This design was run with modified .lib files in place of the original ASAP7 PDK's. Gate delays, capacitances and power were changed (see the excerpt below), so these are not the results of the original ASAP7. The PDK's .lef, .gds and wire RC files are unchanged.

### src/rtl/map_table_ckpt_pkg.sv
// Purpose: shared types and sizing for the checkpointed rename map table.
// Contents: tag/index widths, map entry and CDB payload structs, identity map helper.
package map_table_ckpt_pkg;

  localparam int unsigned N_LANES      = 2;
  localparam int unsigned NUM_ARCH     = 8;
  localparam int unsigned NUM_PHYS     = 64;
  localparam int unsigned NUM_CKPT_DEF = 4;
  localparam int unsigned XLEN         = 32;
  localparam int unsigned REG_IDX_W    = $clog2(NUM_ARCH);
  localparam int unsigned PHYS_TAG_W   = $clog2(NUM_PHYS);
  localparam int unsigned CKPT_IDX_W   = $clog2(NUM_CKPT_DEF);

  typedef logic [REG_IDX_W-1:0]  reg_idx_t;
  typedef logic [PHYS_TAG_W-1:0] phys_tag_t;
  typedef logic [CKPT_IDX_W-1:0] ckpt_idx_t;

  typedef struct packed {
    phys_tag_t phys_reg;
    logic      ready;
  } map_entry_t;

  typedef struct packed {
    logic            valid;
    phys_tag_t       tag;
    logic [XLEN-1:0] data;
  } cdb_entry_t;

  typedef map_entry_t [NUM_ARCH-1:0] map_table_t;

  // Reset image: arch i maps to phys i, already ready.
  function automatic map_table_t identity_map();
    map_table_t t;
    for (int i = 0; i < int'(NUM_ARCH); i++) begin
      t[i].phys_reg = PHYS_TAG_W'(i);
      t[i].ready    = 1'b1;
    end
    return t;
  endfunction

endpackage

### src/rtl/map_table_ckpt_if.sv
// Purpose: bundle of rename/CDB/checkpoint signals between the pipeline and the map table.
// master: dispatch, CDB and branch unit side; slave: the map table.
interface map_table_ckpt_if
  import map_table_ckpt_pkg::*;
#(
  parameter int unsigned WIDTH      = N_LANES,
  parameter int unsigned READ_PORTS = 2 * N_LANES,
  parameter int unsigned CDB_PORTS  = N_LANES,
  parameter int unsigned NUM_CKPT   = NUM_CKPT_DEF
);
  localparam int unsigned LANE_W = $clog2(WIDTH + 1);
  localparam int unsigned CKPT_W = $clog2(NUM_CKPT);
  localparam int unsigned CNT_W  = $clog2(NUM_CKPT + 1);

  logic [WIDTH-1:0]  write_enables;
  reg_idx_t          write_addrs     [WIDTH];
  phys_tag_t         write_phys_regs [WIDTH];
  reg_idx_t          read_addrs      [READ_PORTS];
  map_entry_t        read_entries    [READ_PORTS];
  cdb_entry_t        cdb_broadcasts  [CDB_PORTS];
  logic              ckpt_req;
  logic [LANE_W-1:0] ckpt_lane;
  logic              ckpt_ack;
  logic [CKPT_W-1:0] ckpt_id;
  logic              restore_valid;
  logic [CKPT_W-1:0] restore_id;
  logic              free_valid;
  logic [CNT_W-1:0]  ckpt_count;
  logic              ckpt_full;

  modport master (
    output write_enables, write_addrs, write_phys_regs, read_addrs, cdb_broadcasts,
           ckpt_req, ckpt_lane, restore_valid, restore_id, free_valid,
    input  read_entries, ckpt_ack, ckpt_id, ckpt_count, ckpt_full
  );

  modport slave (
    input  write_enables, write_addrs, write_phys_regs, read_addrs, cdb_broadcasts,
           ckpt_req, ckpt_lane, restore_valid, restore_id, free_valid,
    output read_entries, ckpt_ack, ckpt_id, ckpt_count, ckpt_full
  );

endinterface

### src/rtl/map_table_next.sv
// Purpose: combinational next image of a map table: CDB wakeups, then rename writes
// of lanes below i_lane_limit (higher lane wins, a write clears ready).
// Ports: i_table in, i_wr_en/i_wr_addr/i_wr_phys lanes, i_cdb_valid/i_cdb_tag wakeups,
//        i_lane_limit lanes considered, o_table result.
module map_table_next
  import map_table_ckpt_pkg::*;
#(
  parameter int unsigned WIDTH     = N_LANES,
  parameter int unsigned CDB_PORTS = N_LANES
) (
  input  map_table_t                   i_table,
  input  logic [WIDTH-1:0]             i_wr_en,
  input  reg_idx_t                     i_wr_addr [WIDTH],
  input  phys_tag_t                    i_wr_phys [WIDTH],
  input  logic [CDB_PORTS-1:0]         i_cdb_valid,
  input  phys_tag_t                    i_cdb_tag [CDB_PORTS],
  input  logic [$clog2(WIDTH+1)-1:0]   i_lane_limit,
  output map_table_t                   o_table
);
  localparam int unsigned LANE_W = $clog2(WIDTH + 1);

  // Wakeups match the incoming tags; writes come after so they override them.
  always_comb begin
    o_table = i_table;
    for (int a = 0; a < int'(NUM_ARCH); a++) begin
      for (int c = 0; c < int'(CDB_PORTS); c++) begin
        if (i_cdb_valid[c] && (i_table[a].phys_reg == i_cdb_tag[c])) o_table[a].ready = 1'b1;
      end
    end
    for (int i = 0; i < int'(WIDTH); i++) begin
      if (i_wr_en[i] && (LANE_W'(i) < i_lane_limit)) begin
        o_table[i_wr_addr[i]].phys_reg = i_wr_phys[i];
        o_table[i_wr_addr[i]].ready    = 1'b0;
      end
    end
  end

endmodule

### src/rtl/map_table_ckpt.sv
// Purpose: rename map table with ready bits and a circular buffer of snapshots for
// single-cycle mispredict recovery.
// Ports: clock, reset (async, active-high), bus (slave): rename writes, reads,
//        CDB wakeups, checkpoint take/restore/free and occupancy status.
module map_table_ckpt
  import map_table_ckpt_pkg::*;
#(
  parameter int unsigned WIDTH      = N_LANES,
  parameter int unsigned READ_PORTS = 2 * N_LANES,
  parameter int unsigned CDB_PORTS  = N_LANES,
  parameter int unsigned NUM_CKPT   = NUM_CKPT_DEF
) (
  input logic            clock,
  input logic            reset,
  map_table_ckpt_if.slave bus
);
  localparam int unsigned CKPT_W = $clog2(NUM_CKPT);
  localparam int unsigned PTR_W  = CKPT_W + 1;
  localparam int unsigned CNT_W  = $clog2(NUM_CKPT + 1);
  localparam int unsigned LANE_W = $clog2(WIDTH + 1);

  map_table_t r_live;
  map_table_t r_snap [NUM_CKPT];
  logic [PTR_W-1:0] r_head;
  logic [PTR_W-1:0] r_tail;

  map_table_t           w_live_next;
  map_table_t           w_snap_img;
  map_table_t           w_snap_cdb [NUM_CKPT];
  logic [WIDTH-1:0]     w_wr_en;
  logic [CDB_PORTS-1:0] w_cdb_valid;
  phys_tag_t            w_cdb_tag [CDB_PORTS];
  logic                 w_unused_cdb_data;
  logic [CKPT_W-1:0]    w_dist_idx;
  logic [PTR_W-1:0]     w_dist;
  logic [PTR_W-1:0]     w_count;
  logic [PTR_W-1:0]     w_head_next;
  logic [PTR_W-1:0]     w_tail_next;
  logic                 w_full;
  logic                 w_ack;

  // CDB payload data is not needed here; only valid and tag matter.
  always_comb begin
    w_unused_cdb_data = 1'b0;
    for (int c = 0; c < int'(CDB_PORTS); c++) begin
      w_cdb_valid[c]    = bus.cdb_broadcasts[c].valid;
      w_cdb_tag[c]      = bus.cdb_broadcasts[c].tag;
      w_unused_cdb_data = w_unused_cdb_data ^ (^bus.cdb_broadcasts[c].data);
    end
  end

  function automatic map_table_t cdb_apply(input map_table_t t,
                                           input logic [CDB_PORTS-1:0] v,
                                           input phys_tag_t tg [CDB_PORTS]);
    map_table_t r = t;
    for (int a = 0; a < int'(NUM_ARCH); a++) begin
      for (int c = 0; c < int'(CDB_PORTS); c++) begin
        if (v[c] && (t[a].phys_reg == tg[c])) r[a].ready = 1'b1;
      end
    end
    return r;
  endfunction

  // Occupancy from pointers with an extra wrap bit so full and empty differ.
  assign w_count     = r_tail - r_head;
  assign w_full      = (w_count == PTR_W'(NUM_CKPT));
  assign w_ack       = bus.ckpt_req & ~w_full & ~bus.restore_valid;
  assign w_wr_en     = bus.restore_valid ? '0 : bus.write_enables;
  assign w_dist_idx  = bus.restore_id - r_head[CKPT_W-1:0];
  assign w_dist      = {1'b0, w_dist_idx};

  assign bus.ckpt_ack   = w_ack;
  assign bus.ckpt_id    = r_tail[CKPT_W-1:0];
  assign bus.ckpt_count = CNT_W'(w_count);
  assign bus.ckpt_full  = w_full;

  // Live table reads: no bypass of this cycle's updates.
  always_comb begin
    for (int p = 0; p < int'(READ_PORTS); p++) bus.read_entries[p] = r_live[bus.read_addrs[p]];
  end

  map_table_next #(.WIDTH(WIDTH), .CDB_PORTS(CDB_PORTS)) u_live_next (
    .i_table      (r_live),
    .i_wr_en      (w_wr_en),
    .i_wr_addr    (bus.write_addrs),
    .i_wr_phys    (bus.write_phys_regs),
    .i_cdb_valid  (w_cdb_valid),
    .i_cdb_tag    (w_cdb_tag),
    .i_lane_limit (LANE_W'(WIDTH)),
    .o_table      (w_live_next)
  );

  map_table_next #(.WIDTH(WIDTH), .CDB_PORTS(CDB_PORTS)) u_snap_next (
    .i_table      (r_live),
    .i_wr_en      (w_wr_en),
    .i_wr_addr    (bus.write_addrs),
    .i_wr_phys    (bus.write_phys_regs),
    .i_cdb_valid  (w_cdb_valid),
    .i_cdb_tag    (w_cdb_tag),
    .i_lane_limit (bus.ckpt_lane),
    .o_table      (w_snap_img)
  );

  // Stored snapshots keep tracking wakeups so a restore sees current readiness.
  for (genvar s = 0; s < int'(NUM_CKPT); s++) begin : g_snap_cdb
    assign w_snap_cdb[s] = cdb_apply(r_snap[s], w_cdb_valid, w_cdb_tag);
  end

  // Restore rewinds tail to the restored slot; a coincident free of that same
  // slot leaves the buffer empty with tail == head.
  always_comb begin
    w_head_next = r_head + PTR_W'(bus.free_valid);
    w_tail_next = r_tail + PTR_W'(w_ack);
    if (bus.restore_valid) begin
      w_tail_next = r_head + w_dist;
      if (bus.free_valid && (w_dist == '0)) w_tail_next = w_head_next;
    end
  end

  always_ff @(posedge clock or posedge reset) begin
    if (reset) begin
      r_live <= identity_map();
      r_head <= '0;
      r_tail <= '0;
    end else begin
      r_live <= bus.restore_valid ? w_snap_cdb[bus.restore_id] : w_live_next;
      r_head <= w_head_next;
      r_tail <= w_tail_next;
    end
  end

  always_ff @(posedge clock or posedge reset) begin
    if (reset) begin
      for (int s = 0; s < int'(NUM_CKPT); s++) r_snap[s] <= identity_map();
    end else begin
      for (int s = 0; s < int'(NUM_CKPT); s++) begin
        if (w_ack && (r_tail[CKPT_W-1:0] == CKPT_W'(s))) r_snap[s] <= w_snap_img;
        else                                             r_snap[s] <= w_snap_cdb[s];
      end
    end
  end

  a_free_nonempty: assert property (@(posedge clock) disable iff (reset)
    bus.free_valid |-> (w_count != '0))
    else $error("free with no live checkpoint");

  a_restore_live: assert property (@(posedge clock) disable iff (reset)
    bus.restore_valid |-> (w_dist < w_count))
    else $error("restore of a non-live checkpoint");

endmodule

### src/flat_wrapper.sv
// flat-port wrapper written by rule: the top's interface ports become plain ports
module map_table_ckpt_flat import map_table_ckpt_pkg::*;
#(
  parameter int unsigned WIDTH      = N_LANES,
  parameter int unsigned READ_PORTS = 2 * N_LANES,
  parameter int unsigned CDB_PORTS  = N_LANES,
  parameter int unsigned NUM_CKPT   = NUM_CKPT_DEF
)
  (clock, reset, bus_write_enables, bus_write_addrs, bus_write_phys_regs, bus_read_addrs, bus_cdb_broadcasts, bus_ckpt_req, bus_ckpt_lane, bus_restore_valid, bus_restore_id, bus_free_valid, bus_read_entries, bus_ckpt_ack, bus_ckpt_id, bus_ckpt_count, bus_ckpt_full);
  map_table_ckpt_if #(.WIDTH(WIDTH), .READ_PORTS(READ_PORTS), .CDB_PORTS(CDB_PORTS), .NUM_CKPT(NUM_CKPT)) bus_i ();
  input logic clock;
  input logic reset;
  input wire logic [$bits(bus_i.write_enables)-1:0] bus_write_enables;
  input wire logic [$bits(bus_i.write_addrs)-1:0] bus_write_addrs;
  input wire logic [$bits(bus_i.write_phys_regs)-1:0] bus_write_phys_regs;
  input wire logic [$bits(bus_i.read_addrs)-1:0] bus_read_addrs;
  input wire logic [$bits(bus_i.cdb_broadcasts)-1:0] bus_cdb_broadcasts;
  input wire logic [$bits(bus_i.ckpt_req)-1:0] bus_ckpt_req;
  input wire logic [$bits(bus_i.ckpt_lane)-1:0] bus_ckpt_lane;
  input wire logic [$bits(bus_i.restore_valid)-1:0] bus_restore_valid;
  input wire logic [$bits(bus_i.restore_id)-1:0] bus_restore_id;
  input wire logic [$bits(bus_i.free_valid)-1:0] bus_free_valid;
  output wire logic [$bits(bus_i.read_entries)-1:0] bus_read_entries;
  output wire logic [$bits(bus_i.ckpt_ack)-1:0] bus_ckpt_ack;
  output wire logic [$bits(bus_i.ckpt_id)-1:0] bus_ckpt_id;
  output wire logic [$bits(bus_i.ckpt_count)-1:0] bus_ckpt_count;
  output wire logic [$bits(bus_i.ckpt_full)-1:0] bus_ckpt_full;
  assign bus_i.write_enables = bus_write_enables;
  assign bus_i.write_addrs = {>>{bus_write_addrs}};
  assign bus_i.write_phys_regs = {>>{bus_write_phys_regs}};
  assign bus_i.read_addrs = {>>{bus_read_addrs}};
  assign bus_i.cdb_broadcasts = {>>{bus_cdb_broadcasts}};
  assign bus_i.ckpt_req = bus_ckpt_req;
  assign bus_i.ckpt_lane = bus_ckpt_lane;
  assign bus_i.restore_valid = bus_restore_valid;
  assign bus_i.restore_id = bus_restore_id;
  assign bus_i.free_valid = bus_free_valid;
  assign bus_read_entries = {>>{bus_i.read_entries}};
  assign bus_ckpt_ack = bus_i.ckpt_ack;
  assign bus_ckpt_id = bus_i.ckpt_id;
  assign bus_ckpt_count = bus_i.ckpt_count;
  assign bus_ckpt_full = bus_i.ckpt_full;
  map_table_ckpt #(.WIDTH(WIDTH), .READ_PORTS(READ_PORTS), .CDB_PORTS(CDB_PORTS), .NUM_CKPT(NUM_CKPT)) u_core (.clock(clock), .reset(reset), .bus(bus_i));
endmodule
### config.mk
export PLATFORM = asap7
export DESIGN_NAME = map_table_ckpt_flat
export DESIGN_NICKNAME = d
export VERILOG_FILES = /design/src/rtl/map_table_ckpt_pkg.sv /design/src/rtl/map_table_ckpt_if.sv /design/src/rtl/map_table_next.sv /design/src/rtl/map_table_ckpt.sv /design/src/flat_wrapper.sv
export SDC_FILE = /design/constraint.sdc
export NUM_CORES = 1
export LEC_CHECK = 0
export ABC_CLOCK_PERIOD_IN_PS = 2620
export BC_NLDM_LIB_FILES = /design/modified/asap7sc7p5t_AO_RVT_FF_nldm_211120.lib /design/modified/asap7sc7p5t_INVBUF_RVT_FF_nldm_220122.lib /design/modified/asap7sc7p5t_OA_RVT_FF_nldm_211120.lib /design/modified/asap7sc7p5t_SIMPLE_RVT_FF_nldm_211120.lib /design/modified/asap7sc7p5t_SEQ_RVT_FF_nldm_220123.lib
export BUFFER_PORTS_ARGS = -buffer_cell BUFx3_ASAP7_75t_R
export CORE_UTILIZATION = 60
export CORNER = BC
export CTS_CLUSTER_DIAMETER = 20
export DETAILED_ROUTE_END_ITERATION = 10
export PLACE_DENSITY = 0.78
export SETUP_SLACK_MARGIN = 50.0
export SYNTH_ARGS = -nofsm -noshare
export SYNTH_HDL_FRONTEND = slang
export SYNTH_SLANG_ARGS = --single-unit
### constraint.sdc
# times in ps, capacitances in fF
create_clock -name clock -period 2620 [get_ports clock]
set_clock_uncertainty 15 [all_clocks]
set_input_delay 524 -clock clock [delete_from_list [all_inputs] [get_ports clock]]
set_output_delay 524 -clock clock [all_outputs]
set_load 2 [all_outputs]
### asap7_excerpts/config.mk
# From asap7/config.mk (excerpt)
# A value set with ?= is a default, which the design's own settings replace.
export DONT_USE_CELLS          = *x1p*_ASAP7* *xp*_ASAP7*
export DONT_USE_CELLS          += SDF* ICG*
export MIN_ROUTING_LAYER       ?= M2
export MIN_CLK_ROUTING_LAYER   ?= M4
export MAX_ROUTING_LAYER       ?= M7
### asap7_excerpts/tech.lef
# From asap7/lef/asap7_tech_1x_201209.lef (excerpt)
LAYER M1
  TYPE ROUTING ;
  DIRECTION VERTICAL ;
  PITCH 0.036 ;
  WIDTH 0.018 ;
END M1
LAYER M2
  TYPE ROUTING ;
  DIRECTION HORIZONTAL ;
  WIDTH 0.018 ;
  PITCH 0.045 0.036 ;
END M2
LAYER M3
  TYPE ROUTING ;
  DIRECTION VERTICAL ;
  PITCH 0.036 ;
  WIDTH 0.018 ;
END M3
LAYER M4
  TYPE ROUTING ;
  DIRECTION HORIZONTAL ;
  PITCH 0.048 ;
  WIDTH 0.024 ;
END M4
LAYER M5
  TYPE ROUTING ;
  DIRECTION VERTICAL ;
  PITCH 0.048 ;
  WIDTH 0.024 ;
END M5
LAYER M6
  TYPE ROUTING ;
  DIRECTION HORIZONTAL ;
  PITCH 0.064 ;
  WIDTH 0.032 ;
END M6
LAYER M7
  TYPE ROUTING ;
  DIRECTION VERTICAL ;
  PITCH 0.064 ;
  WIDTH 0.032 ;
  TYPE ROUTING ;
  DIRECTION VERTICAL ;
END M7
# From asap7/lef/asap7sc7p5t_28_R_1x_220121a.lef (excerpt)
SITE asap7sc7p5t
  CLASS CORE ;
  SIZE 0.054 BY 0.270 ;
END asap7sc7p5t
### asap7_excerpts/setRC.tcl
# From asap7/setRC.tcl (excerpt)
# Resistance in kohm and capacitance in fF, per um of wire. Final timing uses extracted values instead.
set_layer_rc -layer M2 -resistance 4.62311E-02 -capacitance 1.84542E-01
set_layer_rc -layer M3 -resistance 3.63251E-02 -capacitance 1.53955E-01
set_layer_rc -layer M4 -resistance 2.03083E-02 -capacitance 1.89434E-01
set_layer_rc -layer M5 -resistance 1.93005E-02 -capacitance 1.71593E-01
set_layer_rc -layer M6 -resistance 1.18619E-02 -capacitance 1.76146E-01
set_layer_rc -layer M7 -resistance 1.25311E-02 -capacitance 1.47030E-01
set_wire_rc -signal -resistance 3.23151E-02 -capacitance 1.73323E-01
set_wire_rc -clock -resistance 5.13971E-02 -capacitance 1.44549E-01
### asap7_excerpts/modified/cells.lib
/* modified .lib (not the original values) */
/* An excerpt, not the whole library; the values are the modified ones that the flow read. It holds,
   for a selection of cell families, the type with the most instances after synthesis (run 1). It
   also covers part of the worst setup path after layout (run 1). Some of that path's arcs have
   their delay table, with only the index points near the path's slews and loads. Where several
   tables fit an arc's edges, the slowest sets its delay; tables that set no delay on this path are
   left out. The other tables are samples, cut to their first index points. Units and nominal
   conditions, the same in each file, are given once. Other cells, attributes and tables are
   omitted. */
/* /design/modified/asap7sc7p5t_AO_RVT_FF_nldm_211120.lib (modified) */
library (asap7sc7p5t_AO_RVT_FF_nldm_211120) {
  delay_model : table_lookup;
  capacitive_load_unit (1,ff);
  leakage_power_unit : "1pW";
  time_unit : "1ps";
  voltage_unit : "1V";
  nom_voltage : 0.77;
  lu_table_template (delay_template_7x7_x1) {
    variable_1 : input_net_transition;
    variable_2 : total_output_net_capacitance;
  }
  cell (AO21x1_ASAP7_75t_R) {
    area : 0.08748;
    leakage_power () {
      value : 182.074;
    }
    pin (Y) {
      direction : output;
      function : "(A1 * A2) + (B)";
      timing () {
        related_pin : "B";
        timing_sense : positive_unate;
        timing_type : combinational;
        when : "(!A1 * A2)";
        cell_fall (delay_template_7x7_x1) {
          index_1 ("5, 10, 20");
          index_2 ("1.44, 2.88, 5.76");
          values ( \
            "25.5817, 31.2323, 41.5403", \
            "27.2452, 32.8792, 43.203", \
            "30.3896, 36.0576, 46.3862" \
          );
        }
      }
    }
    pin (A1) {
      direction : input;
      capacitance : 0.570407;
    }
    pin (A2) {
      direction : input;
      capacitance : 0.583439;
    }
    pin (B) {
      direction : input;
      capacitance : 0.583706;
    }
  }
}
/* /design/modified/asap7sc7p5t_INVBUF_RVT_FF_nldm_220122.lib (modified) */
library (asap7sc7p5t_INVBUF_RVT_FF_nldm_211120) {
  lu_table_template (delay_template_7x7_x1) {
    variable_1 : input_net_transition;
    variable_2 : total_output_net_capacitance;
  }
  cell (BUFx2_ASAP7_75t_R) {
    area : 0.0729;
    leakage_power () {
      value : 124.379;
    }
    pin (Y) {
      direction : output;
      function : "A";
    }
    pin (A) {
      direction : input;
      capacitance : 0.588583;
    }
  }
  cell (BUFx3_ASAP7_75t_R) {
    area : 0.08748;
    pin (Y) {
      direction : output;
      function : "A";
      timing () {
        related_pin : "A";
        timing_sense : positive_unate;
        timing_type : combinational;
        cell_rise (delay_template_7x7_x1) {
          index_1 ("5, 10");
          index_2 ("23.04, 46.08, 92.16");
          values ( \
            "43.5191, 71.4574, 127.223", \
            "45.56, 73.4941, 129.262" \
          );
        }
        cell_fall (delay_template_7x7_x1) {
          index_1 ("5, 10, 20");
          index_2 ("1.44, 2.88");
          values ( \
            "16.6802, 18.8864", \
            "18.8912, 21.0991", \
            "23.1167, 25.3194" \
          );
        }
      }
    }
    pin (A) {
      direction : input;
      capacitance : 0.707383;
    }
  }
  cell (INVx1_ASAP7_75t_R) {
    area : 0.04374;
    leakage_power () {
      value : 41.4226;
    }
    pin (Y) {
      direction : output;
      function : "!A";
      timing () {
        related_pin : "A";
        timing_sense : negative_unate;
        timing_type : combinational;
        cell_fall (delay_template_7x7_x1) {
          index_1 ("80, 160, 320");
          index_2 ("2.88, 5.76");
          values ( \
            "21.8591, 32.4205", \
            "27.9032, 41.7178", \
            "34.8069, 53.6747" \
          );
        }
      }
    }
    pin (A) {
      direction : input;
      capacitance : 0.731576;
    }
  }
}
/* /design/modified/asap7sc7p5t_OA_RVT_FF_nldm_211120.lib (modified) */
library (asap7sc7p5t_OA_RVT_FF_nldm_211120) {
  lu_table_template (delay_template_7x7_x1) {
    variable_1 : input_net_transition;
    variable_2 : total_output_net_capacitance;
  }
  cell (OA211x2_ASAP7_75t_R) {
    area : 0.11664;
    leakage_power () {
      value : 174.693;
    }
    pin (Y) {
      direction : output;
      function : "(A1 * B * C) + (A2 * B * C)";
    }
    pin (A1) {
      direction : input;
      capacitance : 0.606106;
    }
    pin (A2) {
      direction : input;
      capacitance : 0.638869;
    }
    pin (B) {
      direction : input;
      capacitance : 0.489459;
    }
    pin (C) {
      direction : input;
      capacitance : 0.500932;
    }
  }
  cell (OA21x2_ASAP7_75t_R) {
    area : 0.10206;
    pin (Y) {
      direction : output;
      function : "(A1 * B) + (A2 * B)";
      timing () {
        related_pin : "A2";
        timing_sense : positive_unate;
        timing_type : combinational;
        cell_fall (delay_template_7x7_x1) {
          index_1 ("10, 20, 40, 80");
          index_2 ("1.44, 2.88");
          values ( \
            "16.0934, 18.2353", \
            "18.7333, 20.8856", \
            "22.8609, 25.1029", \
            "28.8194, 31.1726" \
          );
        }
      }
    }
    pin (A1) {
      direction : input;
      capacitance : 0.69256;
    }
    pin (A2) {
      direction : input;
      capacitance : 0.726309;
    }
    pin (B) {
      direction : input;
      capacitance : 0.71268;
    }
  }
}
/* /design/modified/asap7sc7p5t_SIMPLE_RVT_FF_nldm_211120.lib (modified) */
library (asap7sc7p5t_SIMPLE_RVT_FF_nldm_250407) {
  lu_table_template (delay_template_7x7) {
    variable_1 : input_net_transition;
    variable_2 : total_output_net_capacitance;
  }
  power_lut_template (power_template_7x7) {
    variable_1 : input_transition_time;
    variable_2 : total_output_net_capacitance;
  }
  cell (AND4x1_ASAP7_75t_R) {
    area : 0.10206;
    cell_leakage_power : 140.561;
    leakage_power () {
      value : 140.561;
    }
    pin (Y) {
      direction : output;
      function : "(A * B * C * D)";
      timing () {
        related_pin : "A";
        timing_sense : positive_unate;
        timing_type : combinational;
        cell_rise (delay_template_7x7) {
          index_1 ("5, 10, 20");
          index_2 ("0.72, 1.44");
          values ( \
            "21.5088, 24.7691", \
            "22.8168, 26.0758", \
            "25.7449, 28.989" \
          );
        }
      }
    }
    pin (A) {
      direction : input;
      capacitance : 0.749653;
    }
    pin (B) {
      direction : input;
      capacitance : 0.699799;
    }
    pin (C) {
      direction : input;
      capacitance : 0.697807;
    }
    pin (D) {
      direction : input;
      capacitance : 0.718264;
    }
  }
  cell (FAx1_ASAP7_75t_R) {
    area : 0.20412;
    cell_leakage_power : 379.572;
    leakage_power () {
      value : 379.572;
    }
    pin (CON) {
      direction : output;
      function : "(!A * !B) + (!A * !CI) + (!B * !CI)";
      timing () {
        related_pin : "A";
        timing_sense : negative_unate;
        timing_type : combinational;
        cell_rise (delay_template_7x7) {
          index_1 ("5, 10, 20");
          index_2 ("0.72, 1.44");
          values ( \
            "11.5178, 14.6173", \
            "12.6283, 15.7383", \
            "14.6598, 17.7696" \
          );
        }
      }
    }
    pin (SN) {
      direction : output;
      function : "(A * B * !CI) + (A * !B * CI) + (!A * B * CI) + (!A * !B * !CI)";
    }
    pin (A) {
      direction : input;
      capacitance : 1.69592;
    }
    pin (B) {
      direction : input;
      capacitance : 1.86084;
    }
    pin (CI) {
      direction : input;
      capacitance : 1.37057;
    }
  }
  cell (NAND2x1_ASAP7_75t_R) {
    area : 0.08748;
    cell_leakage_power : 162.111;
    leakage_power () {
      value : 162.111;
    }
    pin (Y) {
      direction : output;
      function : "(!A) + (!B)";
      timing () {
        related_pin : "A";
        timing_sense : negative_unate;
        timing_type : combinational;
        cell_rise (delay_template_7x7) {
          index_1 ("5, 10");
          index_2 ("0.72, 1.44, 2.88");
          values ( \
            "11.5549, 14.5382, 20.3375", \
            "13.997, 16.9982, 22.8369" \
          );
        }
      }
      internal_power () {
        related_pin : "B";
        rise_power (power_template_7x7) {
          index_1 ("5, 10");
          index_2 ("0.72, 1.44");
          values ( \
            "0.204604, 0.223698", \
            "0.186611, 0.203177" \
          );
        }
      }
    }
    pin (A) {
      direction : input;
      capacitance : 0.852394;
    }
    pin (B) {
      direction : input;
      capacitance : 0.853634;
    }
  }
  cell (NOR2x1_ASAP7_75t_R) {
    area : 0.08748;
    cell_leakage_power : 77.9839;
    leakage_power () {
      value : 77.9839;
    }
    pin (Y) {
      direction : output;
      function : "(!A * !B)";
      timing () {
        related_pin : "A";
        timing_sense : negative_unate;
        timing_type : combinational;
        cell_rise (delay_template_7x7) {
          index_1 ("5, 10, 20");
          index_2 ("0.72, 1.44, 2.88");
          values ( \
            "5.28561, 6.75721, 9.63547", \
            "6.23502, 7.75359, 10.6463", \
            "7.45817, 9.26872, 12.4829" \
          );
        }
      }
    }
    pin (A) {
      direction : input;
      capacitance : 0.91513;
    }
    pin (B) {
      direction : input;
      capacitance : 0.92752;
    }
  }
  cell (OR3x1_ASAP7_75t_R) {
    area : 0.08748;
    cell_leakage_power : 120.859;
    leakage_power () {
      value : 120.859;
    }
    pin (Y) {
      direction : output;
      function : "(A) + (B) + (C)";
      timing () {
        related_pin : "A";
        timing_sense : positive_unate;
        timing_type : combinational;
        cell_rise (delay_template_7x7) {
          index_1 ("5, 10, 20");
          index_2 ("0.72, 1.44, 2.88");
          values ( \
            "11.6831, 14.1173, 18.68", \
            "13.3289, 15.7662, 20.3376", \
            "15.5769, 18.0494, 22.6834" \
          );
        }
      }
    }
    pin (A) {
      direction : input;
      capacitance : 0.725601;
    }
    pin (B) {
      direction : input;
      capacitance : 0.680638;
    }
    pin (C) {
      direction : input;
      capacitance : 0.717357;
    }
  }
  cell (TIEHIx1_ASAP7_75t_R) {
    area : 0.04374;
    cell_leakage_power : 1.9632;
    leakage_power () {
      value : 1.9632;
    }
    pin (H) {
      direction : output;
      function : "1";
    }
  }
  cell (XOR2x2_ASAP7_75t_R) {
    area : 0.16038;
    cell_leakage_power : 410.072;
    leakage_power () {
      value : 410.072;
    }
    pin (Y) {
      direction : output;
      function : "(A * !B) + (!A * B)";
      timing () {
        related_pin : "A";
        timing_sense : non_unate;
        timing_type : combinational;
        cell_rise (delay_template_7x7) {
          index_1 ("5, 10");
          index_2 ("1.44, 2.88");
          values ( \
            "30.0428, 33.4051", \
            "31.9511, 35.3188" \
          );
        }
      }
      internal_power () {
        related_pin : "B";
        rise_power (power_template_7x7) {
          index_1 ("5, 10");
          index_2 ("1.44, 2.88, 5.76");
          values ( \
            "1.03703, 1.04786, 1.06573", \
            "1.02721, 1.04023, 1.05437" \
          );
        }
      }
    }
    pin (A) {
      direction : input;
      capacitance : 0.866369;
    }
    pin (B) {
      direction : input;
      capacitance : 0.941114;
    }
  }
}
/* /design/modified/asap7sc7p5t_SEQ_RVT_FF_nldm_220123.lib (modified) */
library (asap7sc7p5t_SEQ_RVT_FF_nldm_220123) {
  lu_table_template (delay_template_7x7) {
    variable_1 : input_net_transition;
    variable_2 : total_output_net_capacitance;
  }
  power_lut_template (passive_power_template_7x1) {
    variable_1 : input_transition_time;
  }
  cell (DFFASRHQNx1_ASAP7_75t_R) {
    area : 0.37908;
    leakage_power () {
      value : 360.368;
    }
    pin (QN) {
      direction : output;
      function : "IQN";
      timing () {
        related_pin : "CLK";
        timing_sense : non_unate;
        timing_type : rising_edge;
        cell_rise (delay_template_7x7) {
          index_1 ("5, 10, 20");
          index_2 ("0.72, 1.44");
          values ( \
            "46.1799, 50.5947", \
            "48.0738, 52.5012", \
            "51.4585, 55.8865" \
          );
        }
      }
    }
    pin (CLK) {
      direction : input;
      capacitance : 0.538373;
      internal_power () {
        when : "(!D * !RESETN * !SETN * !QN)";
        rise_power (passive_power_template_7x1) {
          index_1 ("5, 10");
          values ( \
            "0.190665, 0.187906" \
          );
        }
      }
    }
    pin (D) {
      direction : input;
      capacitance : 0.667069;
    }
    pin (RESETN) {
      direction : input;
      capacitance : 0.859113;
    }
    pin (SETN) {
      direction : input;
      capacitance : 1.24597;
    }
    ff (IQN,IQNN) {
      clear : "!SETN";
      clocked_on : "CLK";
      next_state : "!D";
      preset : "!RESETN";
    }
  }
}
(results with the modified .lib)
# Word level (Yosys, flattened, before mapping)

Cells that the tools add are included.

$add $sub $neg: 5
Order comparisons: 11
Equality and inequality tests: 84
Mux-type cells: 117
Bitwise gates (word level): 5
Reductions and logical operators: 91

Operators by type and width:

| kind               | count |
|---|---|
| $eq 6x6->1         | 80 |
| $mux 56            | 7 |
| $bwmux 56          | 6 |
| $mux 50            | 4 |
| $bmux 56 s2        | 1 |
| $logic_and 1x1->1  | 89 |
| $bmux 7 s3         | 4 |
| $demux 7 s3        | 4 |
| $mux 1             | 82 |
| $mux 7             | 6 |
| $lt 3x4->1 const B | 6 |
| $add 3x1->3        | 2 |
| $ge 3x1->1 const B | 2 |
| $mux 3             | 2 |
| $eq 2x2->1 const B | 2 |
| $lt 1x2->1 const A | 2 |
| $add 3x2->3        | 1 |
| $eq 3x3->1 const B | 1 |
| $ge 3x3->1 const B | 1 |
| $logic_not 3->1    | 1 |
| $not 2->3          | 1 |
| $sub 3x3->3        | 1 |
| $and 1x1->1        | 2 |
| $eq 2x1->1 const B | 1 |
| other kinds (4)    | 5 |

Register bits after elaboration: 286
Input bits: 119
Output and inout port bits: 35
Logic and storage cells: 395

# Longest topological paths before layout

Gate-level depths: netlist (run 1).

Word-level depth: 11
Depth in mapped cells: 12
Gate-level depth less buffers: 9

# By module

From an unflattened synthesis (run 1), not the netlist that was laid out.

Cell total of the unflattened synthesis: 3,190
Area total of the unflattened synthesis: 411.739 sq um

Modules (own cells, without submodules):

| module                               | instances | cells each | area each (sq um) | seq. area each (sq um) |
|---|---|---|---|---|
| map_table_ckpt                       | 1         | 2,490      | 328.677           | 108.417 |
| map_table_next at u_core.u_snap_next | 1         | 350        | 41.538            | 0.000 |
| map_table_next at u_core.u_live_next | 1         | 350        | 41.524            | 0.000 |

# Least setup slack after synthesis (run 1)

No wires, ideal clock.

Path type: input-to-output
From: input bus_read_addrs[0]
To: output bus_read_entries[0]
Arrival: 676.2 ps
Required time: 2,081.0 ps
Slack: 1,404.8 ps
Cell stages on the path: 6
Buffers on the path: 2
Cell sequence: BUFx2 BUFx2 INVx1 OA211x2 AO21x1 OA21x2

Word-level cells in the longest chain between the ends: 2

Ends and longest elaborated chain:

| element                      | RTL line             | source |
|---|---|---|
| from (decl)                  | flat_wrapper.sv:16   | `input wire logic [$bits(bus_i.read_addrs)-1:0] bus_read_addrs;` |
| $bmux 7 s3                   | map_table_ckpt.sv:79 | `for (int p = 0; p < int'(READ_PORTS); p++) bus.read_entries[p] = r_live[bus.read_addrs[p]];` |
| $mux 7 (not written as such) | map_table_ckpt.sv:79 |  |
| to (decl)                    | flat_wrapper.sv:23   | `output wire logic [$bits(bus_i.read_entries)-1:0] bus_read_entries;` |

Every way passes these cells. The select of a mux whose other input is x is not followed.

# Worst setup path after layout (run 1)

From: input bus_read_addrs[9]
To: output bus_read_entries[26]

Same word-level chain as after synthesis.

# The excerpt's cells in the synthesized netlist (run 1)

Instances and area:

| cell type        | count | area (sq um) |
|---|---|---|
| XOR2x2           | 394   | 63.190 |
| NAND2x1          | 301   | 26.331 |
| DFFASRHQNx1      | 286   | 108.417 |
| AO21x1           | 243   | 21.258 |
| BUFx2            | 211   | 15.382 |
| OA211x2          | 206   | 24.028 |
| OA21x2           | 180   | 18.371 |
| INVx1            | 164   | 7.173 |
| AND4x1           | 128   | 13.064 |
| NOR2x1           | 103   | 9.010 |
| OR3x1            | 81    | 7.086 |
| BUFx3            | 41    | 3.587 |
| FAx1             | 1     | 0.204 |
| TIEHIx1          | 1     | 0.044 |
| other types (32) | 580   | 69.678 |
| all cells        | 2,920 | 386.822 |

# Worst setup path after layout (run 1), arc by arc

Loads are pin plus wire capacitance. Wire resistance can move a delay away from a plain table lookup.

Path type: input-to-output
Input arrival: 524.0 ps

Arc by arc:

| cell type | timing arc | edges        | input wire delay (ps) | input slew (ps) | fanout | load (fF) | arc delay (ps) |
|---|---|---|---|---|---|---|---|
| BUFx3     | A -> Y     | rise -> rise | 0.1                   | 0.2             | 36     | 31.85     | 45.3 |
| INVx1     | A -> Y     | rise -> fall | 13.8                  | 108.3           | 7      | 5.63      | 34.8 |
| OA211x2   | C -> Y     | fall -> fall | 0.6                   | 47.0            | 1      | 0.80      | 35.1 |
| AO21x1    | B -> Y     | fall -> fall | 0.1                   | 9.8             | 1      | 2.37      | 30.6 |
| OA21x2    | A2 -> Y    | fall -> fall | 0.5                   | 25.1            | 1      | 0.93      | 19.0 |
| BUFx3     | A -> Y     | fall -> fall | 0.1                   | 6.2             | 1      | 2.30      | 18.4 |

Arrival: 722.6 ps
Required time: 2,081.0 ps
Slack: 1,358.4 ps

(results with the modified .lib)
==> results of run 1 <==
-- report_power, final --
group	total, W	leakage, nW	internal, W	switching [W]
clock	0.000115	9.43	0.0000460	0.0000688
sequential	0.000262	64.6	0.000153	0.000109
combinational	0.000523	434	0.000290	0.000232
total	0.000900	508	0.000490	0.000410
-- cells in the final DEF, fill, tap and decap left out, drive strengths merged, types with 2 or more instances in the layout --
master	n
AND2	110
AND3	47
AND4	128
AND5	14
AO21	253
AO22	2
AO221	41
AO222	4
AO32	2
AOI21	57
AOI211	45
AOI22	5
BUF	129
CKINVDC	3
DFFASRHQN	286
INV	171
NAND2	301
NAND3	3
NOR2	103
OA21	180
OA211	206
OA22	3
OA222	3
OAI21	45
OAI22	2
OR2	65
OR3	81
OR4	19
OR5	8
TIEHI	286
XNOR2	68
XOR2	394
-- routing by layer --
| metal | global-route usage, % | share of wire [%] | up-vias |
|---|---|---|---|
| M5 | 2.74 | 2.6 | 10 |
| M4 | 4.65 | 19 | 250 |
| M1 | - | - | 10000 |
| M3 | 33.2 | 48 | 3336 |
| M6 | 0 | 0.019 | 2 |
| M7 | 0 | 0.028 | - |
| M2 | 40.6 | 31 | 16300 |
-- through the flow --
stage                     hold WS, ps  utilization [%]  std cells  area (µm²)  power, W
final                            45.9             63.1       3302         401  0.000900
after global routing             46.7             63.1       3302         401  0.000925
after CTS                        44.5             63.1       3302         401  0.000890
after detailed placement         44.5             61.9       3271         393  0.000776
after global placement           43.6             61.9       3271         393  0.000764
after floorplan                  41.4                -       3205         399  0.000710
-- flip-flops by register name, summed over array words and instances, names as in the netlist --
name	flops
u_core.r_snap	224
u_core.r_tail	3
u_core.r_head	3
u_core.r_live	56
-- worst max-delay path, delay by kind of cell --
| kind | cells | cell delay (ps) |
|---|---|---|
| buffers and inverters | 3 | 99 |
| AOI/OAI and AO/OA | 3 | 85 |
-- final cells by class --
cell class	count	area, µm²	share of cell area, %
inverter	165	7.28	1.81
sequential	286	108	27.0
clock buffer	22	6.01	1.50
clock inverter	9	1.55	0.385
multi-input combinational	2194	249	62.1
tie	286	12.5	3.12
tap	233	6.79	1.69
timing repair buffer	107	9.49	2.37
-- cell families after synthesis --
kind of cell | synth area share [%]
simple gates | 20.8
compound gates | 24.4
xor+xnor | 19.2
buf+inv | 7.61
flops | 28.0
fa+ha+maj | 0.0528
other cells | 0.0113
-- worst min-delay path by stage --
stage	from	to	slack, ps	depth (start not counted)
floorplan	u_core.r_snap[182]$_DFF_PP1_	u_core.r_snap[182]$_DFF_PP1_	41	2
CTS	u_core.r_snap[182]$_DFF_PP1_	u_core.r_snap[182]$_DFF_PP1_	44	2
global placement	u_core.r_snap[182]$_DFF_PP1_	u_core.r_snap[182]$_DFF_PP1_	44	2
detailed placement	u_core.r_snap[182]$_DFF_PP1_	u_core.r_snap[182]$_DFF_PP1_	44	2
global route	u_core.r_snap[182]$_DFF_PP1_	u_core.r_snap[182]$_DFF_PP1_	47	2
finish	u_core.r_snap[182]$_DFF_PP1_	u_core.r_snap[182]$_DFF_PP1_	46	2
==> results.sh, run 1 <==
export IMPL_fmax_ghz=0.793
export IMPL_drtPass1Iterations=6
export IMPL_reg2reg_from="u_core.r_tail[0]$_DFF_PP0_"
export IMPL_cap_violations=0
export IMPL_relSlewSlack_pct=19.5
export IMPL_nets=3178
export IMPL_via_per_inst=9.08
export IMPL_drv_slew=0
export IMPL_root_buffer="BUFx8"
export IMPL_yosys_top_cells_count="XOR2x2, NAND2x1, DFFASRHQNx1"
export IMPL_die_w_um=27.4
export IMPL_synth_cell_types=46
export IMPL_grt_max_degree=81
export IMPL_hold_path_class="register to register"
export IMPL_ios=154
export IMPL_rsz0062_at_grt="false"
export IMPL_status="finished clean"
export IMPL_syn_area_um2=387
export IMPL_grt_pass1_vias=25600
export IMPL_critPathMaxFanout=36
export IMPL_wl_m3_um=5160
export IMPL_area_growth_pct=3.67
export IMPL_overflow=0
export IMPL_wl_m2_um=3300
export IMPL_crit_chain="BUFx3, INVx1, OA211x2, AO21x1, OA21x2, BUFx3"
export IMPL_postSynthCellCount=2920
export IMPL_setup_violations=0
export IMPL_n_antenna_cell=0
export IMPL_dp_slack_ps=1369
export IMPL_insertion_delay_ps=98
export IMPL_yosysTopAreaCell="DFFASRHQNx1"
export IMPL_wirelength_um=10800
export IMPL_drive_gt1_share_pct=38.8
export IMPL_synth_area_top_cells="DFFASRHQNx1, XOR2x2, NAND2x1"
export IMPL_dr_wl_m4_um=2060
export IMPL_hpwl_um=6950
export IMPL_cts_resized_gates=0
export IMPL_worst_slack_ps=1358
export IMPL_critPathKind="primary input to output port"
export IMPL_cts_tree="done"
export IMPL_cts_path_max_buffers=3
export IMPL_die_area_um2=750
export IMPL_die_h_um=27.4
export IMPL_crit_required_ps=2081
export IMPL_antenna_left=0
export IMPL_cts_setup_buffers=0
export IMPL_core_um2=636
export IMPL_ys_warn_count=1
export IMPL_ys_ff_latch=286
export IMPL_crit_path_max_incr_delay_ps=45
export IMPL_r2r_end="u_core.r_snap[126]$_DFF_PP1_"
export IMPL_async_reset_ff_share_pct=100
export IMPL_crit_end="bus_read_entries[26]"
export IMPL_wl_per_cell_um=3.27
export IMPL_finalCritPeriodShare_pct=48.2
export IMPL_ys_seq_area_share_pct=28.0
export IMPL_num_fill_cells=3312
export IMPL_worst_pin_slew_ps=258
export IMPL_reg2reg_setup_slack_ps=2049
export IMPL_power_density_nw_per_um2=2240
export IMPL_route_detailed_drc=0
export IMPL_start_util_pct=60.8
export IMPL_gp_congestion=0.669
export IMPL_worstPathArrival_ps=723
export IMPL_drtIter0Drc=1039
export IMPL_via_count=30000
export IMPL_cts_buffers_inserted=18
export IMPL_row_count=93
export IMPL_synth_most_common_cell="XOR2x2"
export IMPL_critPathLaunchType="primary input"
export IMPL_cts_sinks=286
export IMPL_synth_area_per_cell_um2=0.132
export IMPL_htreeDepth=1
export IMPL_synth_top_area_share_pct=28.0
export IMPL_p_leak_nw=508
export IMPL_hold_buffers=0
export IMPL_track_usage_pct=16.6
export IMPL_period_minus_slack_ps=1262
export IMPL_port_buffers=89
export IMPL_slowest_stage="BUFx3"
export IMPL_clkTransAtPathRegs_ps=19
export IMPL_end_kind="output port"
export IMPL_ys_flop_type="DFFASRHQNx1"
export IMPL_reg2reg_depth=9
export IMPL_crit_path_start="bus_read_addrs[9]"
export IMPL_fin_tns_setup_ps=0
export IMPL_critPathMostFrequentCell="BUFx3"
export IMPL_peakVddDrop_uv=869
export IMPL_finalHoldViolations=0
export IMPL_grt_first_pass_wirelength_um=15600
No activity file was read; power rests on OpenSTA's default activity.
==> run 2, diff against run 1 <==
Settings changed: ABC_CLOCK_PERIOD_IN_PS 2620 to 1100, CORE_UTILIZATION 60 to 57.
Clock period 2620 ps to 1100 ps, I/O delays scaled along.
(results with the modified .lib)
==> results.sh, run 2 (synthesis results as in run 1) <==
export IMPL_hold_ws_ps=45.7
export IMPL_rsz0062_at_grt="false"
export IMPL_seqCellArea_um2=108
export IMPL_path_buf_inv=3
export IMPL_period_minus_slack_ps=657
export IMPL_track_usage_pct=15.9
export IMPL_via_count=29900
export IMPL_critPathMaxFanout=36
export IMPL_drive_gt1_share_pct=38.8
export IMPL_cts_resized_gates=0
export IMPL_largest_reg_flops=224
export IMPL_top_register="u_core.r_snap"
export IMPL_setup_violations=0
export IMPL_r2r_end="u_core.r_snap[20]$_DFFE_PP0P_"
export IMPL_core_um2=673
export IMPL_nets=3179
export IMPL_violations="max-slew violations"
export IMPL_die_h_um=28.1
export IMPL_overflow=0
export IMPL_hold_buffers=0
export IMPL_area_growth_pct=3.52
export IMPL_peakVddDrop_uv=2650
export IMPL_grt_max_degree=105
export IMPL_cts_buffers_inserted=18
export IMPL_totalPowerFinal_w=0.00212
export IMPL_port_buffers=89
export IMPL_p_leak_nw=508
export IMPL_insertion_delay_ps=99
export IMPL_cap_violations=0
export IMPL_relSlewSlack_pct=-17.1
export IMPL_crit_path_start="bus_read_addrs[6]"
export IMPL_antenna_left=0
export IMPL_reg2reg_from="u_core.r_tail[0]$_DFF_PP0_"
export IMPL_wl_per_cell_um=3.26
export IMPL_reg2reg_setup_slack_ps=559
export IMPL_root_buffer="BUFx8"
export IMPL_drv_slew=43
export IMPL_num_fill_cells=3419
export IMPL_reg2reg_depth=9
export IMPL_die_w_um=28.1
export IMPL_hold_path_class="register to register"
export IMPL_crit_path_max_incr_delay_ps=44
export IMPL_start_util_pct=57.5
export IMPL_cts_path_max_buffers=3
export IMPL_end_kind="output port"
export IMPL_final_cell_mix="XOR2x2, NAND2x1, DFFASRHQNx1, TIEHIx1, AO21x1"
export IMPL_fin_tns_setup_ps=0
export IMPL_power_density_nw_per_um2=5310
export IMPL_top_layer="M6"
export IMPL_route_detailed_drc=0
export IMPL_wirelength_um=10800
export IMPL_cts_tree="done"
export IMPL_crit_required_ps=865
export IMPL_final_common_cell="XOR2x2"
export IMPL_finalCritPeriodShare_pct=59.7
export IMPL_critPathLaunchType="primary input"
export IMPL_slowest_stage="BUFx3"
export IMPL_crit_chain="BUFx3, INVx1, OA211x2, AO21x1, OA21x2, BUFx3"
export IMPL_drtIter0Drc=955
export IMPL_multiInputGateArea_um2=249
export IMPL_finalHoldViolations=0
export IMPL_path_depth=6
export IMPL_cts_sinks=286
export IMPL_drtPass1Iterations=5
export IMPL_grt_pass1_vias=25600
export IMPL_htreeDepth=1
export IMPL_worstPathArrival_ps=422
export IMPL_fmax_ghz=1.52
export IMPL_status="complete, but fails checks"
export IMPL_worst_pin_slew_ps=375
export IMPL_gp_congestion=0.676
export IMPL_critPathKind="primary input to output port"
export IMPL_ios=154
export IMPL_dr_wl_m4_um=2000
export IMPL_die_area_um2=787
export IMPL_cts_setup_buffers=0
export IMPL_critPathTopFamily="buffers and inverters"
export IMPL_n_antenna_cell=0
export IMPL_hpwl_um=6890
export IMPL_crit_end="bus_read_entries[20]"
export IMPL_grt_first_pass_wirelength_um=15600
export IMPL_wl_m2_um=3340
export IMPL_via_per_inst=9.05
export IMPL_clkTransAtPathRegs_ps=18
export IMPL_top_regs="u_core.r_snap (224), u_core.r_live (56)"
export IMPL_critPathMostFrequentCell="BUFx3"
export IMPL_row_count=96
export IMPL_wl_m3_um=5170
==> run 2: cell count changes in the layout (fill, tap and decap cells not counted) <==
| cell | previous run | this run |
|---|---|---|
| INVx6 | 0 | 1 |
| CKINVDCx6p67 | 2 | 0 |
| BUFx3 | 104 | 103 |
| BUFx6f | 2 | 4 |
| BUFx2 | 0 | 4 |
| INVx3 | 3 | 2 |
| INVx5 | 2 | 0 |
| CKINVDCx11 | 1 | 0 |
| INVx2 | 4 | 3 |
==> run 2: worst register-to-register path: stages, from the launching register on <==
cell,delay [ps]
DFFASRHQNx1,81
AND2x2,34
FAx1,17
XNOR2x1,25
XNOR2x2,40
AND2x4,22
OR5x2,47
BUFx6f,38
NAND2x1,179
OA21x2,21
==> run 2: how the worst min path moves through the flow <==
| stage | from | to | slack (ps) | cells after the start |
|---|---|---|---|---|
| floorplan | u_core.r_snap[182]$_DFF_PP1_ | u_core.r_snap[182]$_DFF_PP1_ | 41 | 2 |
| global placement | u_core.r_snap[182]$_DFF_PP1_ | u_core.r_snap[182]$_DFF_PP1_ | 43 | 2 |
| detailed placement | u_core.r_snap[182]$_DFF_PP1_ | u_core.r_snap[182]$_DFF_PP1_ | 44 | 2 |
| CTS | u_core.r_snap[182]$_DFF_PP1_ | u_core.r_snap[182]$_DFF_PP1_ | 45 | 2 |
| global route | u_core.r_snap[182]$_DFF_PP1_ | u_core.r_snap[182]$_DFF_PP1_ | 47 | 2 |
| finish | u_core.r_snap[182]$_DFF_PP1_ | u_core.r_snap[182]$_DFF_PP1_ | 46 | 2 |
==> run 2: metrics by stage <==
| step | instances | setup slack, ps | area, µm² | util [%] |
|---|---|---|---|---|
| 6_report | 3309 | 443 | 400 | 59.5 |
| 3_3_place_gp | 3280 | 458 | 394 | 58.5 |
| 2_1_floorplan | 3205 | 426 | 399 | - |
| 4_1_cts | 3309 | 455 | 400 | 59.5 |
| 5_1_grt | 3309 | 445 | 400 | 59.5 |
| 3_5_place_dp | 3280 | 455 | 394 | 58.5 |
==> run 2: layer usage <==
metal / global-route usage (%) / vias up
M3: 32.1 / 3298
M4: 4.82 / 270
M5: 2.59 / 8
M2: 38.1 / 16300
M1: - / 10000
M6: 0 / 0
M7: 0 / -
==> run 2: power breakdown <==
part	switching (W)	internal (W)
registers	0.000254	0.000366
logic	0.000553	0.000693
clock network	0.000152	0.000108
total	0.000958	0.00117
==> run 2: area by class of cell <==
type	count	share of cell area, %
clock buffers	26	1.57
clock inverters	3	0.0510
inverters	165	1.83
multi-input cells	2194	62.2
flip-flops and latches	286	27.1
well taps	241	1.75
tie cells	286	3.12
repair buffers	108	2.42
